File: config.mk
export PLATFORM = asap7
export DESIGN_NAME = pack_serializer_4to1
export DESIGN_NICKNAME = d
export VERILOG_FILES = /design/src/rtl/fifo_pkg.sv /design/src/rtl/lsb_pick4.sv /design/src/rtl/pack_serializer_4to1.sv
export SDC_FILE = /design/constraint.sdc
export NUM_CORES = 1
export LEC_CHECK = 0
export ABC_AREA = 1
export BUFFER_PORTS_ARGS = -buffer_cell BUFx2_ASAP7_75t_R
export CAP_MARGIN = 10
export CORE_ASPECT_RATIO = 1.25
export CORE_MARGIN = 1
export CORE_UTILIZATION = 49
export CORNER = BC
export CTS_BUF_LIST = BUFx8_ASAP7_75t_R BUFx16f_ASAP7_75t_R
export DETAILED_ROUTE_END_ITERATION = 8
export HOLD_SLACK_MARGIN = 3.0
export PLACE_DENSITY_LB_ADDON = 0.12
export SETUP_SLACK_MARGIN = 30.0
export SLEW_MARGIN = 40
export SYNTH_ARGS = -nofsm -noshare
export SYNTH_HDL_FRONTEND = slang
export SYNTH_SLANG_ARGS = --single-unit
File: constraint.sdc
# times in ps, capacitances in fF
create_clock -name clk -period 230 [get_ports clk]
set_input_delay 46 -clock clk [delete_from_list [all_inputs] [get_ports clk]]
set_output_delay 46 -clock clk [all_outputs]
set_load 3 [all_outputs]
File: src/rtl/fifo_pkg.sv
// fifo_pkg: shared types for the 1-write/4-read FIFO and its feeders.
//   LANES        - lanes per group, fixed at 4
//   lane_mask_t  - per-lane valid mask
//   lane_idx_t   - lane index
//   hold_state_t - occupancy of a group holding register (EMPTY / HOLD)
package fifo_pkg;

    localparam int unsigned LANES = 4;

    typedef logic [LANES-1:0]         lane_mask_t;
    typedef logic [$clog2(LANES)-1:0] lane_idx_t;

    typedef enum logic {
        ST_EMPTY = 1'b0,
        ST_HOLD  = 1'b1
    } hold_state_t;

endpackage

File: src/rtl/lsb_pick4.sv
// lsb_pick4: combinational lowest-set-bit picker for a 4-bit lane mask.
// Ports:
//   mask   in   4-bit lane mask
//   idx    out  index of the lowest set bit (0 when mask is zero)
//   any    out  at least one bit set
//   clr    out  one-hot vector of the picked bit (zero when mask is zero)
//   single out  exactly one bit set
module lsb_pick4
    import fifo_pkg::*;
(
    input  lane_mask_t mask,
    output lane_idx_t  idx,
    output logic       any,
    output lane_mask_t clr,
    output logic       single
);

    always_comb begin
        idx = '0;
        clr = '0;
        if (mask[0]) begin
            idx = 2'd0;
            clr = 4'b0001;
        end else if (mask[1]) begin
            idx = 2'd1;
            clr = 4'b0010;
        end else if (mask[2]) begin
            idx = 2'd2;
            clr = 4'b0100;
        end else if (mask[3]) begin
            idx = 2'd3;
            clr = 4'b1000;
        end
    end

    assign any = |mask;

    // Clearing the lowest set bit leaves nothing exactly when one bit was set.
    assign single = any && ((mask & ~clr) == '0);

endmodule

File: src/rtl/pack_serializer_4to1.sv
// pack_serializer_4to1: accepts a 4-lane group with a per-lane valid mask and
// emits the masked lanes one per cycle, lowest lane first. Next group is
// accepted on the edge that fires the last element (no bubble); all-zero
// masks are absorbed without producing output.
// Ports:
//   clk        in   clock, rising edge
//   reset      in   asynchronous active-high reset
//   valid_in   in   group present on data_in / mask_in
//   ready_in   out  group accepted when valid_in && ready_in
//   data_in    in   WIDTH x LANES elements, lane 0..3
//   mask_in    in   bit i set = lane i carries an element
//   valid_out  out  element present on data_out
//   ready_out  in   downstream can take an element
//   data_out   out  current element
//   lane_out   out  source lane of data_out
//   last_out   out  data_out is the final remaining element of its group
module pack_serializer_4to1
    import fifo_pkg::*;
#(
    parameter int unsigned WIDTH = 8,
    parameter int unsigned LANES = fifo_pkg::LANES
) (
    input  logic             clk,
    input  logic             reset,
    input  logic             valid_in,
    output logic             ready_in,
    input  logic [WIDTH-1:0] data_in [LANES],
    input  lane_mask_t       mask_in,
    output logic             valid_out,
    input  logic             ready_out,
    output logic [WIDTH-1:0] data_out,
    output lane_idx_t        lane_out,
    output logic             last_out
);

    if (LANES != 4) begin : g_lanes_check
        $error("pack_serializer_4to1: LANES must be 4");
    end

    logic [WIDTH-1:0] hold_data [LANES];
    lane_mask_t       hold_mask;

    lane_idx_t        pick_idx;
    logic             pick_any;
    lane_mask_t       pick_clr;
    logic             pick_single;

    hold_state_t      state;
    logic             fire;
    logic             accept;

    lsb_pick4 u_pick (
        .mask   (hold_mask),
        .idx    (pick_idx),
        .any    (pick_any),
        .clr    (pick_clr),
        .single (pick_single)
    );

    // Occupancy is derived from the mask itself; there is no state register.
    assign state = pick_any ? ST_HOLD : ST_EMPTY;

    assign valid_out = (state == ST_HOLD);
    assign data_out  = pick_any ? hold_data[pick_idx] : '0;
    assign lane_out  = pick_any ? pick_idx : '0;
    assign last_out  = pick_single;

    assign fire = valid_out && ready_out;

    // Combinational from ready_out: the next group loads on the same edge
    // that retires the last element, so output never idles between groups.
    assign ready_in = ~reset && ((state == ST_EMPTY) || (fire && last_out));
    assign accept   = valid_in && ready_in;

    always_ff @(posedge clk or posedge reset) begin
        if (reset) begin
            hold_mask <= '0;
            for (int unsigned i = 0; i < LANES; i++) begin
                hold_data[i] <= '0;
            end
        end else if (accept) begin
            // Load wins over the fire-clear; the only overlap is on the last
            // element, whose clear would leave zero anyway.
            hold_mask <= mask_in;
            for (int unsigned i = 0; i < LANES; i++) begin
                hold_data[i] <= data_in[i];
            end
        end else if (fire) begin
            hold_mask <= hold_mask & ~pick_clr;
        end
    end

endmodule
-- After elaboration in Yosys (flattened, before gate mapping)
Index checks and enable logic that the tools add are counted.
- output and inout bits: 13
- flip-flop bits (word level): 36
- logic and storage cells: 36
- input bits: 40
- bitwise operators: 5
- magnitude comparators: 1
- reduce and logical (&&, ||, !) cells: 9
- multiplexer cells: 16
- operators with widths (operator ; count):
    $mux 4 ; 6
    $mux 8 ; 3
    $bmux 8 s2 ; 1
    $mux 2 ; 5
    $logic_and 1x1->1 ; 5
    $and 4x4->4 ; 1
    $logic_not 4->1 ; 1
    $not 4->4 ; 1
    $reduce_or 4->1 ; 1
    $ge 3x3->1 const B ; 1
    $not 2->3 ; 1
    $not 1->1 ; 2
    $reduce_bool 2->1 ; 1
    $logic_or 1x1->1 ; 1
    $mux 1 ; 1

-- Depth between registers and ports, before layout
Gate-level depths: netlist of run 1.
- word-level depth: 13
- depth in mapped cells: 8
- depth with buffers taken out: 7

-- Hierarchy
A second synthesis of run 1 with hierarchy kept.
- cell total of the unflattened synthesis: 291
- area total of the unflattened synthesis: 40.328 µm²
- by module, submodules not included (module ; sequential area each (µm²) ; area an instance (µm²) ; instances ; cells each):
    pack_serializer_4to1 ; 13.647 ; 38.447 ; 1 ; 271
    lsb_pick4 ; 0.000 ; 1.881 ; 1 ; 20

-- Worst setup path before layout of run 1
Ideal clock, no wire load.
- kind: reg2out
- from: register hold_mask[1]
- to: output data_out[6]
- arrival: 192.4 ps
- path slack: -8.4 ps
- cell stages (with the launch flop): 9
- buffers on the path: 1
- required time: 184.0 ps
- path through: DFFASRHQNx1 > INVx1 > AO21x1 > NAND2x1 > INVx3 > BUFx4f > AO21x1 > AO21x1 > AOI21x1
- word-level cells in the longest chain between the ends: 7
- elaborated cells on any way between the ends: 8
- classes of those cells: mux (6); bitwise (1); reduce/logical (1)
- RTL lines (element ; RTL line ; RTL):
    start, declared ; pack_serializer_4to1.sv:41 ; lane_mask_t hold_mask;
    start signal, assigned ; pack_serializer_4to1.sv:84 ; hold_mask <= mask_in;
    start signal, assigned ; pack_serializer_4to1.sv:89 ; hold_mask <= hold_mask & ~pick_clr;
    $mux 2 ; lsb_pick4.sv:24 ; end else if (mask[1]) begin
    $mux 2 ; lsb_pick4.sv:21 ; if (mask[0]) begin
    $not 2->3 (not written as such) ; pack_serializer_4to1.sv:64 ; assign data_out = pick_any ? hold_data[pick_idx] : '0;
    $bmux 8 s2 ; pack_serializer_4to1.sv:64 ;
    $mux 8 (not written as such) (2 in a row) ; pack_serializer_4to1.sv:64 ;
    $mux 8 (*) ; pack_serializer_4to1.sv:64 ;
    end, declared ; pack_serializer_4to1.sv:31 ; output logic [WIDTH-1:0] data_out,
Mark *: on every way between the ends. The rest lies on a longest branch, timed or not. The select of a mux whose other input is x is not followed.

-- Final worst setup path of run 1
- from: register hold_mask[1]
- to: output data_out[1]
Same word-level chain as after synthesis.

==> results.json, run 1 <==
{
  "wire_per_inst_um": 1.75,
  "power.internal_mw": 1.16,
  "grt.overflow.total": 0,
  "drive_gt1_frac": 0.458,
  "tritoncts": "built",
  "io_pins": 53,
  "floorplan.initialDensity": 0.513,
  "core_um2": 57.4,
  "htreeDepth": 2,
  "crit_fanout": 12,
  "p_leak_nw": 25.1,
  "p_sw_frac": 0.419,
  "yosysTopAreaCell": "DFFASRHQNx1",
  "final_core_util": 0.770,
  "viasPerCell": 6.03,
  "cts_sinks": 36,
  "p_clk_frac": 0.098,
  "yosys.area.top_type_share": 0.463,
  "powerDensity_nw_per_um2": 45200,
  "detail-route-antenna-nets": 0,
  "p_comb_frac": 0.649,
  "post_dp_cell_area_um2": 36.2,
  "ctsHoldBuffers": 0,
  "synth_seq_cells": 36,
  "cp.arrival_ps": 208,
  "setup_slack_ps": -24.3,
  "whs_ps": 21.0,
  "dieWidth_um": 8.93,
  "fin_tns_setup_ps": -245,
  "violations": "setup timing",
  "p_seq_frac": 0.253,
  "critPathCaptureType": "output port",
  "hold_class": "primary input to flop",
  "cts_buffers": 5,
  "maxSlewViolCount": 0,
  "rsz0062_at_grt": "true",
  "critical_path_class": "flop to output port",
  "drc_errors": 0,
  "period_share": 1.11,
  "drtIter0Drc": 25,
  "cts-root-buf": "BUFx8",
  "syn_area_um2": 29.5,
  "hpwl_um": 436,
  "finalSetupViolations": 27,
  "required_ps": 184,
  "nNetsFinal": 358,
  "dieArea_um2": 95.3,
  "grt_pass1_wl_mm": 1.03,
  "tightest_slew_ps": 102,
  "power_mw": 2.00,
  "finClkSkew_ps": 2.04,
  "clock_latency_ps": 36,
  "synth_cell_types": 21,
  "rows": 31,
  "p_switching_uw": 838,
  "cap_violations": 0,
  "start_kind": "flop",
  "post-place-ws_ps": 9.99,
  "hold_violations": 0,
  "wirelength_um": 668,
  "dieHeight_um": 10.7,
  "io_buffers": 52,
  "global_route.usage.total": 0.0876,
  "grt_max_degree": 37,
  "synth-seq-area-share": 0.463,
  "grt_pass1_vias": 2182,
  "fin_area_um2": 44.2,
  "synth.area.top_cells": "DFFASRHQNx1, AOI21x1, NOR2x1, AO21x1, NAND2x1",
  "finalNonFillerCells": 381,
  "slew_headroom": 0.680,
  "n_antenna_cell": 0,
  "num_vias": 2296,
  "max-vdd-ir-drop_v": 0.0114,
  "period_needed_ps": 254,
  "synth_warnings": 1,
  "fmax_mhz": 3930,
  "gp_congestion": 0.555,
  "r2r_slack_ps": -5,
  "clk_transition_reported_paths_ps": 12,
  "dp_cells": 339,
  "final_common_cell": "AOI21x1",
  "first_pass_iters": 3,
  "layout_common_cells": "AOI21x1, BUFx2, DFFASRHQNx1, TIEHIx1",
  "cts_buffer_depth": 2,
  "area_growth_pct": 50.0,
  "outcome": "finished, violations left",
  "synth_cells": 190,
  "syn_area_per_cell_um2": 0.155
}
==> path summary, 6_finish.rpt <==
check,depth (start not counted),startpoint,to
worst max-delay path,8,hold_mask[1]$_DFFE_PP0P_,data_out[1]
worst min-delay path,3,data_in[30],hold_data[30]$_DFFE_PP0P_
worst max register to register,11,hold_mask[0]$_DFFE_PP0P_,hold_data[18]$_DFFE_PP0P_
worst min register to register,1,hold_data[12]$_DFFE_PP0P_,hold_data[12]$_DFFE_PP0P_
max in group asynchronous,3,reset,hold_data[18]$_DFFE_PP0P_
min in group asynchronous,3,reset,hold_data[0]$_DFFE_PP0P_
==> layout make-up <==
cell class              instances  area (um2)
well taps                      62        1.81
repair buffers                 95        9.80
clock buffers                   5       0.875
tie cells                      36        1.57
repair inverters                1      0.0583
fillers                       284        13.2
multi-input cells             132        15.6
flip-flops and latches         36        13.6
clock inverters                 3       0.219
inverters                      11       0.583
==> critical path, cell delays in order, from the launching register on <==
cell and delay (ps):
DFFASRHQNx1 45, INVx1 13, AO21x1 22, NAND2x2 14
INVx4 12, AO21x1 18, AO21x1 19, AOI21x1 9
BUFx3 16
==> per-layer routing <==
| metal | vias to the layer above | GRT usage | share of wire | routed length, um |
|---|---|---|---|---|
| M7 | - | 0 | 0 | 0 |
| M6 | 0 | 0 | 0 | 0 |
| M5 | 0 | 0.0340 | 0.052 | 35 |
| M4 | 35 | 0.0312 | 0.10 | 69 |
| M3 | 146 | 0.180 | 0.52 | 346 |
| M2 | 1264 | 0.184 | 0.32 | 217 |
| M1 | 851 | - | - | - |
==> cell families (layout without fill, tap and decap cells) <==
group	after synthesis	count (layout)	synth area share
AOI/OAI and AO/OA	80	80	0.288
buffers and inverters	21	115	0.0743
DFF	36	36	0.463
other	1	36	0.00149
and+or+nand+nor	52	52	0.173
==> sequential cells by signal, indices dropped and copies added, names as in the netlist <==
| signal | count |
|---|---|
| hold_data | 32 |
| hold_mask | 4 |
==> cells in the mapped netlist (all sizes together) <==
| library cell | count |
|---|---|
| AOI21 | 44 |
| INV | 11 |
| DFFASRHQN | 36 |
| NOR2 | 36 |
| BUF | 10 |
| AO31 | 1 |
| TIEHI | 1 |
| AO21 | 33 |
| AND3 | 1 |
| NAND2 | 11 |
| OAI21 | 2 |
| NAND3 | 4 |
==> power by group through the flow <==
stage	clock, mW	sequential [mW]	combinational, mW
2_1_floorplan	0	0.498	0.798
5_1_grt	0.202	0.512	1.34
3_3_place_gp	0	0.511	0.983
4_1_cts	0.194	0.505	1.20
6_report	0.195	0.506	1.30
3_5_place_dp	0	0.513	0.988
==> timing repair <==
action                     in CTS  in global routing
pin swaps                      13                 10
cloned                          5                  3
setup buffers                  19                  7
setup endpoints to repair      43                 49
gates resized for setup        50                 29
Power figures use the tool's default switching activity.
==> run 2, diff against run 1 <==
--- a/config.mk
+++ b/config.mk
@@ -10,14 +10,15 @@
 export CAP_MARGIN = 10
 export CORE_ASPECT_RATIO = 1.25
 export CORE_MARGIN = 1
-export CORE_UTILIZATION = 49
+export CORE_UTILIZATION = 52
 export CORNER = BC
 export CTS_BUF_LIST = BUFx8_ASAP7_75t_R BUFx16f_ASAP7_75t_R
 export DETAILED_ROUTE_END_ITERATION = 8
-export HOLD_SLACK_MARGIN = 3.0
 export PLACE_DENSITY_LB_ADDON = 0.12
 export SETUP_SLACK_MARGIN = 30.0
 export SLEW_MARGIN = 40
 export SYNTH_ARGS = -nofsm -noshare
 export SYNTH_HDL_FRONTEND = slang
+export SYNTH_HIERARCHICAL = 1
+export SYNTH_MINIMUM_KEEP_SIZE = 0
 export SYNTH_SLANG_ARGS = --single-unit
==> run 2 against run 1 <==
Compared with the run above:
- the flow still finishes with violations (setup timing)
- synthesized cell count up 53%
- register-to-register slack worse by 4 ps
- count of clock-buffer cells in the layout unchanged
- setup slack worse by 16 ps
- largest cell class unchanged
- first-iteration DRC count up 68%
- cell area up 21%
- via count up 22%
- routed wire length up 15%
- critical path depth up 1
- utilization down 6.6 points
- non-clock buffer count down 4
- highest routed layer unchanged
==> results.json, run 2 <==
{
  "outcome": "finished, violations left",
  "violations": "setup timing",
  "finClkSkew_ps": 1.73,
  "max-vdd-ir-drop_v": 0.0110,
  "area_growth_pct": 32.8,
  "ys.flop_type": "DFFASRHQNx1",
  "maxSlewViolCount": 0,
  "critPathCaptureType": "output port",
  "grt_max_degree": 37,
  "largest_reg_flops": 32,
  "clock_latency_ps": 36,
  "n_antenna_cell": 0,
  "wire_per_inst_um": 1.61,
  "synth.area.top_cells": "DFFASRHQNx1, NAND3x1, OAI21x1, NAND2x2, NAND2x1",
  "endpoint": "data_out[2]",
  "finalNonFillerCells": 477,
  "wirelength_um": 766,
  "ctsHoldBuffers": 0,
  "setup_slack_ps": -40.0,
  "slew_headroom": 0.733,
  "path_buf_inv": 4,
  "io_buffers": 52,
  "p_leak_nw": 30.8,
  "grt_busiest_layer": "M3",
  "synth_cell_types": 21,
  "crit_fanout": 6,
  "layout_common_cells": "BUFx2, OAI21x1, INVx1",
  "cp_slowest_stage_delay_ps": 46,
  "max_flop_register": "hold_data",
  "start_kind": "flop",
  "gp_congestion": 0.562,
  "floorplan.initialDensity": 0.530,
  "yosysTopAreaCell": "DFFASRHQNx1",
  "dieWidth_um": 9.88,
  "fmax_mhz": 3700,
  "cap_violations": 0,
  "grt.overflow.total": 0,
  "num_vias": 2801,
  "synthArstFlopShare": 1.00,
  "yosys-top-cells-count": "INVx1, NAND2x1, OAI21x1",
  "htreeDepth": 2,
  "largestRegisters": "hold_data: 32 flops, hold_mask: 4 flops",
  "post_dp_cell_area_um2": 48.0,
  "drive_gt1_frac": 0.393,
  "worstReg2RegEnd": "hold_data[2]$_DFFE_PP0P_",
  "fin_area_um2": 53.6,
  "yosys.area.top_type_share": 0.338,
  "grtUsagem2": 0.172,
  "clk_transition_reported_paths_ps": 12,
  "synth_cells": 291,
  "hold_class": "primary input to flop",
  "drc_errors": 0,
  "finalSetupViolations": 48,
  "syn_area_per_cell_um2": 0.139,
  "required_ps": 184,
  "nNetsFinal": 445,
  "critical_path_class": "flop to output port",
  "crit_chain": "INVx2 > INVx4 > NOR2x2 > AO21x2 > BUFx6f > NAND2x1 > AO21x1 > AOI21x1 > BUFx3",
  "tritoncts": "built",
  "grt_pass1_wl_mm": 1.26,
  "grt_pass1_vias": 2796,
  "period_needed_ps": 270,
  "first_pass_iters": 4,
  "use_m3": 0.192,
  "powerDensity_nw_per_um2": 40400,
  "viasPerCell": 5.87,
  "rsz0062_at_grt": "true",
  "path_depth": 9,
  "core_um2": 76.1,
  "drtIter0Drc": 42,
  "syn_area_um2": 40.3,
  "dieArea_um2": 117,
  "crit_family": "buffers and inverters",
  "synth_warnings": 33,
  "synth_seq_cells": 36,
  "rr_worst_depth": 13,
  "final_common_cell": "BUFx2",
  "io_pins": 53,
  "use_m4": 0.0211,
  "rows": 36,
  "cts_buffers": 5,
  "dp_cells": 449,
  "global_route.usage.total": 0.0844,
  "period_share": 1.17,
  "detail-route-antenna-nets": 0,
  "cp.arrival_ps": 224,
  "cts-root-buf": "BUFx8",
  "cpMaxStageDelayCell": "DFFASRHQNx1",
  "dieHeight_um": 11.8,
  "tightest_slew_ps": 85.3,
  "hold_violations": 0,
  "r2r_slack_ps": -9,
  "cts_buffer_depth": 2,
  "whs_ps": 25.6,
  "synth-seq-area-share": 0.338,
  "n_fill_cell": 405,
  "final_core_util": 0.704,
  "regToRegStartpoint": "hold_mask[1]$_DFFE_PP0P_",
  "critPathLaunch": "hold_mask[1]$_DFFE_PP0P_",
  "cts_sinks": 36,
  "hpwl_um": 529
}
run 2: changes by cell type after synthesis, moves of 2 or more:
cell / change
AND2x2: +6
AO21x1: -17
AOI21x1: -28
BUFx12f: -3
BUFx2: +5
BUFx3: +7
BUFx4: +2
INVx1: +33
NAND2x1: +31
NAND2x2: +29
NAND3x1: +33
NOR2x1: -34
OAI21x1: +36
run 2: worst min-delay path by stage:
stage	slack [ps]	to	cells past startpoint	start
after floorplan	44	hold_data[12]$_DFFE_PP0P_	3	hold_data[12]$_DFFE_PP0P_
after global placement	45	hold_data[12]$_DFFE_PP0P_	3	hold_data[12]$_DFFE_PP0P_
after detailed placement	45	hold_data[6]$_DFFE_PP0P_	3	hold_data[6]$_DFFE_PP0P_
after CTS	26	hold_data[10]$_DFFE_PP0P_	3	data_in[10]
after global routing	25	hold_data[8]$_DFFE_PP0P_	3	data_in[8]
final	26	hold_data[10]$_DFFE_PP0P_	3	data_in[10]
run 2: where the power goes:
group,internal (mW),switching [mW]
Clock,0.101,0.0809
Sequential,0.381,0.0360
Combinational,0.655,0.909
Total,1.14,1.03
run 2: stage by stage:
step,worst slack [ps],power (mW),TNS (ps)
floorplan,6.34,1.52,0
finish,-40.0,2.16,-603
CTS,-37.2,2.12,-399
detailed placement,1.37,1.69,0
global route,-45.7,2.24,-906
global placement,2.97,1.68,0
run 2: worst register-to-register path, stage by stage (launching register included):
cell and delay, ps:
DFFASRHQNx1 46, INVx2 17, NOR2x2 11, BUFx3 16
BUFx3 14, AOI21x1 10, AOI21x1 10, BUFx3 17
AND2x4 13, OAI21x1 15, BUFx6f 20, BUFx12f 15
OAI21x1 12, NAND2x2 8
run 2: area by class of cell:
cell class                 count  area (um2)  area share
tap                           72        2.10      0.0392
timing repair inverter         1      0.0875     0.00163
multi-input combinational    188        23.8       0.443
clock inverter                 2       0.102     0.00191
sequential                    36        13.6       0.255
inverter                      46        2.30      0.0430
timing repair buffer          91        9.13       0.170
tie                           36        1.57      0.0294
clock buffer                   5       0.875      0.0163
run 2: cells by family (layout without fill, tap and decap cells):
logic type,count (synthesis),count (layout),synth area share
AO/OA/AOI/OAI,71,71,0.193
AND/OR/NAND/NOR,117,117,0.366
flip-flops,36,36,0.338
buffers and inverters,66,145,0.102
other,1,36,0.00108
run 2: metal layers:
metal	routed length (um)	up-vias	share of wire
M7	0	-	0
M6	0	0	0
M5	27	0	0.035
M4	61	30	0.080
M3	408	145	0.53
M2	268	1526	0.35
M1	-	1100	-
run 2: what timing repair did:
item	CTS	global route
pin swaps	23	16
gates resized for setup	49	12
gates cloned	7	1
setup buffers	13	0
endpoints found under the setup margin	49	49
==> run 3, diff against run 2 <==
--- a/config.mk
+++ b/config.mk
@@ -5,12 +5,11 @@
 export SDC_FILE = /design/constraint.sdc
 export NUM_CORES = 1
 export LEC_CHECK = 0
-export ABC_AREA = 1
 export BUFFER_PORTS_ARGS = -buffer_cell BUFx2_ASAP7_75t_R
 export CAP_MARGIN = 10
 export CORE_ASPECT_RATIO = 1.25
 export CORE_MARGIN = 1
-export CORE_UTILIZATION = 52
+export CORE_UTILIZATION = 50
 export CORNER = BC
 export CTS_BUF_LIST = BUFx8_ASAP7_75t_R BUFx16f_ASAP7_75t_R
 export DETAILED_ROUTE_END_ITERATION = 8
==> run 3 against run 2 <==
Compared with the run above:
- the run still ends with setup timing unresolved
- maximum frequency increased by 4.0%
- highest routed layer unchanged
- routed wire length decreased by 9.4%
- largest cell class unchanged
- utilization up 5.8 points
- critical endpoint is now data_out[4]
==> results.json, run 3 <==
{
  "outcome": "finished, violations left",
  "violations": "setup timing",
  "finalSetupViolations": 48,
  "wire_per_inst_um": 1.76,
  "synth_warnings": 33,
  "dieWidth_um": 8.98,
  "period_needed_ps": 260,
  "synth_cell_types": 21,
  "p_leak_nw": 31.6,
  "rows": 32,
  "yosys.area.top_type_share": 0.448,
  "hold_violations": 0,
  "p_comb_frac": 0.664,
  "required_ps": 184,
  "cap_violations": 0,
  "clock_latency_ps": 35,
  "wl_m2_um": 232,
  "grt.overflow.total": 0,
  "max_flop_register": "hold_data",
  "synth_cells": 212,
  "hold_class": "primary input to flop",
  "gp_congestion": 0.551,
  "n_antenna_cell": 0,
  "largest_reg_flops": 32,
  "clk_transition_reported_paths_ps": 11,
  "critical_path_class": "flop to output port",
  "path_buf_inv": 3,
  "grt_pass1_vias": 2214,
  "tightest_slew_ps": 86.8,
  "synth_seq_cells": 36,
  "period_share": 1.13,
  "crit_chain": "INVx2 > NOR2x1 > OA21x2 > BUFx6f > NAND2x1 > OA211x2 > OA21x2 > BUFx6f",
  "cts_sinks": 36,
  "crit_family": "compound AO/OA/AOI/OAI gates",
  "max-vdd-ir-drop_v": 0.0101,
  "cpMaxStageDelayCell": "DFFASRHQNx1",
  "hpwl_um": 417,
  "nNetsFinal": 371,
  "cp.arrival_ps": 214,
  "whs_ps": 24.0,
  "largestRegisters": "hold_data: 32 flops, hold_mask: 4 flops",
  "syn_area_per_cell_um2": 0.144,
  "viasPerCell": 5.91,
  "crit_fanout": 6,
  "setup_slack_ps": -29.7,
  "drtIter0Drc": 31,
  "synthArstFlopShare": 1.00,
  "cp_slowest_stage_delay_ps": 45,
  "final_core_util": 0.762,
  "htreeDepth": 2,
  "drc_errors": 0,
  "syn_area_um2": 30.4,
  "area_growth_pct": 49.5,
  "r2r_slack_ps": -18,
  "fin_tns_setup_ps": -805,
  "maxSlewViolCount": 0,
  "yosys-top-cells-count": "NAND2x1, OA21x2, DFFASRHQNx1",
  "multi_input_area_um2": 15.3,
  "n_fill_cell": 307,
  "seq_area_um2": 13.6,
  "layout_common_cells": "OA21x2, BUFx2, DFFASRHQNx1, TIEHIx1, NAND2x2",
  "grt_max_degree": 37,
  "fmax_mhz": 3850,
  "power.internal_mw": 1.42,
  "wl_m4_um": 64,
  "num_vias": 2336,
  "p_switching_uw": 771,
  "wirelength_um": 694,
  "io_buffers": 52,
  "critPathCaptureType": "output port",
  "final_common_cell": "OA21x2",
  "powerDensity_nw_per_um2": 48200,
  "ys.flop_type": "DFFASRHQNx1",
  "p_clk_frac": 0.098,
  "cts_buffer_depth": 2,
  "yosysTopAreaCell": "DFFASRHQNx1",
  "drive_gt1_frac": 0.619,
  "dieArea_um2": 96.3,
  "rsz0062_at_grt": "true",
  "cts_buffers": 5,
  "synth_most_common_cell": "NAND2x1",
  "grt_pass1_wl_mm": 1.06,
  "wl_m3_um": 367,
  "core_um2": 59.7,
  "finClkSkew_ps": 1.25,
  "detail-route-antenna-nets": 0,
  "synth.area.top_cells": "DFFASRHQNx1, OA21x2, NAND2x1, OA211x2, INVx1",
  "io_pins": 53,
  "tritoncts": "built",
  "synth-seq-area-share": 0.448,
  "global_route.usage.total": 0.0896,
  "p_seq_frac": 0.238,
  "ctsHoldBuffers": 0,
  "floorplan.initialDensity": 0.510,
  "first_pass_iters": 3,
  "slew_headroom": 0.729,
  "start_kind": "flop",
  "dieHeight_um": 10.7,
  "p_sw_frac": 0.351,
  "cts-root-buf": "BUFx8"
}
==> run 3: cell types whose count changed after synthesis, sizes merged <==
cell	before	now
BUF	20	14
OAI21	38	1
AO21	17	6
OA211	0	16
INV	46	26
NAND3	36	0
OA21	0	46
AOI21	16	1
NOR2	3	1
AO211	0	1
NAND2	71	53
AND3	0	1
OR4	1	2
XNOR2	0	1
==> run 3: power groups by stage <==
stage,combinational (mW),sequential (mW),clock [mW]
2_1_floorplan,0.913,0.492,0
3_3_place_gp,1.04,0.503,0
3_5_place_dp,1.05,0.504,0
4_1_cts,1.37,0.515,0.217
5_1_grt,1.50,0.529,0.223
6_report,1.46,0.522,0.216
==> run 3: worst paths after layout <==
path	cells past startpoint	startpoint	to
setup reg to reg	10	hold_mask[1]$_DFFE_PP0P_	hold_data[13]$_DFFE_PP0P_
hold reg to reg	2	hold_data[13]$_DFFE_PP0P_	hold_data[13]$_DFFE_PP0P_
setup / recovery	8	hold_mask[1]$_DFFE_PP0P_	data_out[4]
max in group asynchronous	3	reset	hold_data[11]$_DFFE_PP0P_
min in group asynchronous	3	reset	hold_data[10]$_DFFE_PP0P_
hold / removal	2	data_in[29]	hold_data[29]$_DFFE_PP0P_
==> run 3: cell type report <==
type,count,share of cell area
inverter,26,0.0269
timing repair buffer,91,0.235
sequential,36,0.300
multi-input combinational,135,0.336
tie,36,0.0346
tap,64,0.0410
clock buffer,7,0.0269
==> run 3: cell families (layout without fill, tap and decap cells) <==
| family | Yosys count | after routing | synth area share |
|---|---|---|---|
| AO/OA/AOI/OAI | 71 | 71 | 0.248 |
| XOR/XNOR | 1 | 1 | 0.00575 |
| buffers and inverters | 40 | 124 | 0.108 |
| flip-flops | 36 | 36 | 0.448 |
| other | 1 | 36 | 0.00144 |
| AND/OR/NAND/NOR | 63 | 63 | 0.189 |
==> run 3: metrics by stage <==
stage | cell area [um2] | cells | worst slack (ps) | power [mW]
after CTS | 43.5 | 383 | -28.8 | 2.10
after global routing | 45.5 | 395 | -34.5 | 2.25
after detailed placement | 37.3 | 358 | 3.30 | 1.55
after global placement | 37.3 | 358 | 4.40 | 1.55
final | 45.5 | 395 | -29.7 | 2.19
after floorplan | 32.8 | 247 | 16.9 | 1.41
==> run 3: routing by layer <==
metal / up-vias / part of all wire / global-route usage
M7: - / 0 / 0
M6: 0 / 0 / 0
M5: 0 / 0.043 / 0.0317
M4: 31 / 0.092 / 0.0303
M3: 141 / 0.53 / 0.192
M2: 1278 / 0.33 / 0.182
M1: 886 / - / -
==> run 3: what timing repair did <==
action                                  in CTS  in global routing
cloned                                       8                  4
setup buffers                               10                  8
endpoints found under the hold margin        0                  0
pin swaps                                   12                 12
resized for setup                           59                 19
endpoints found under the setup margin      49                 49
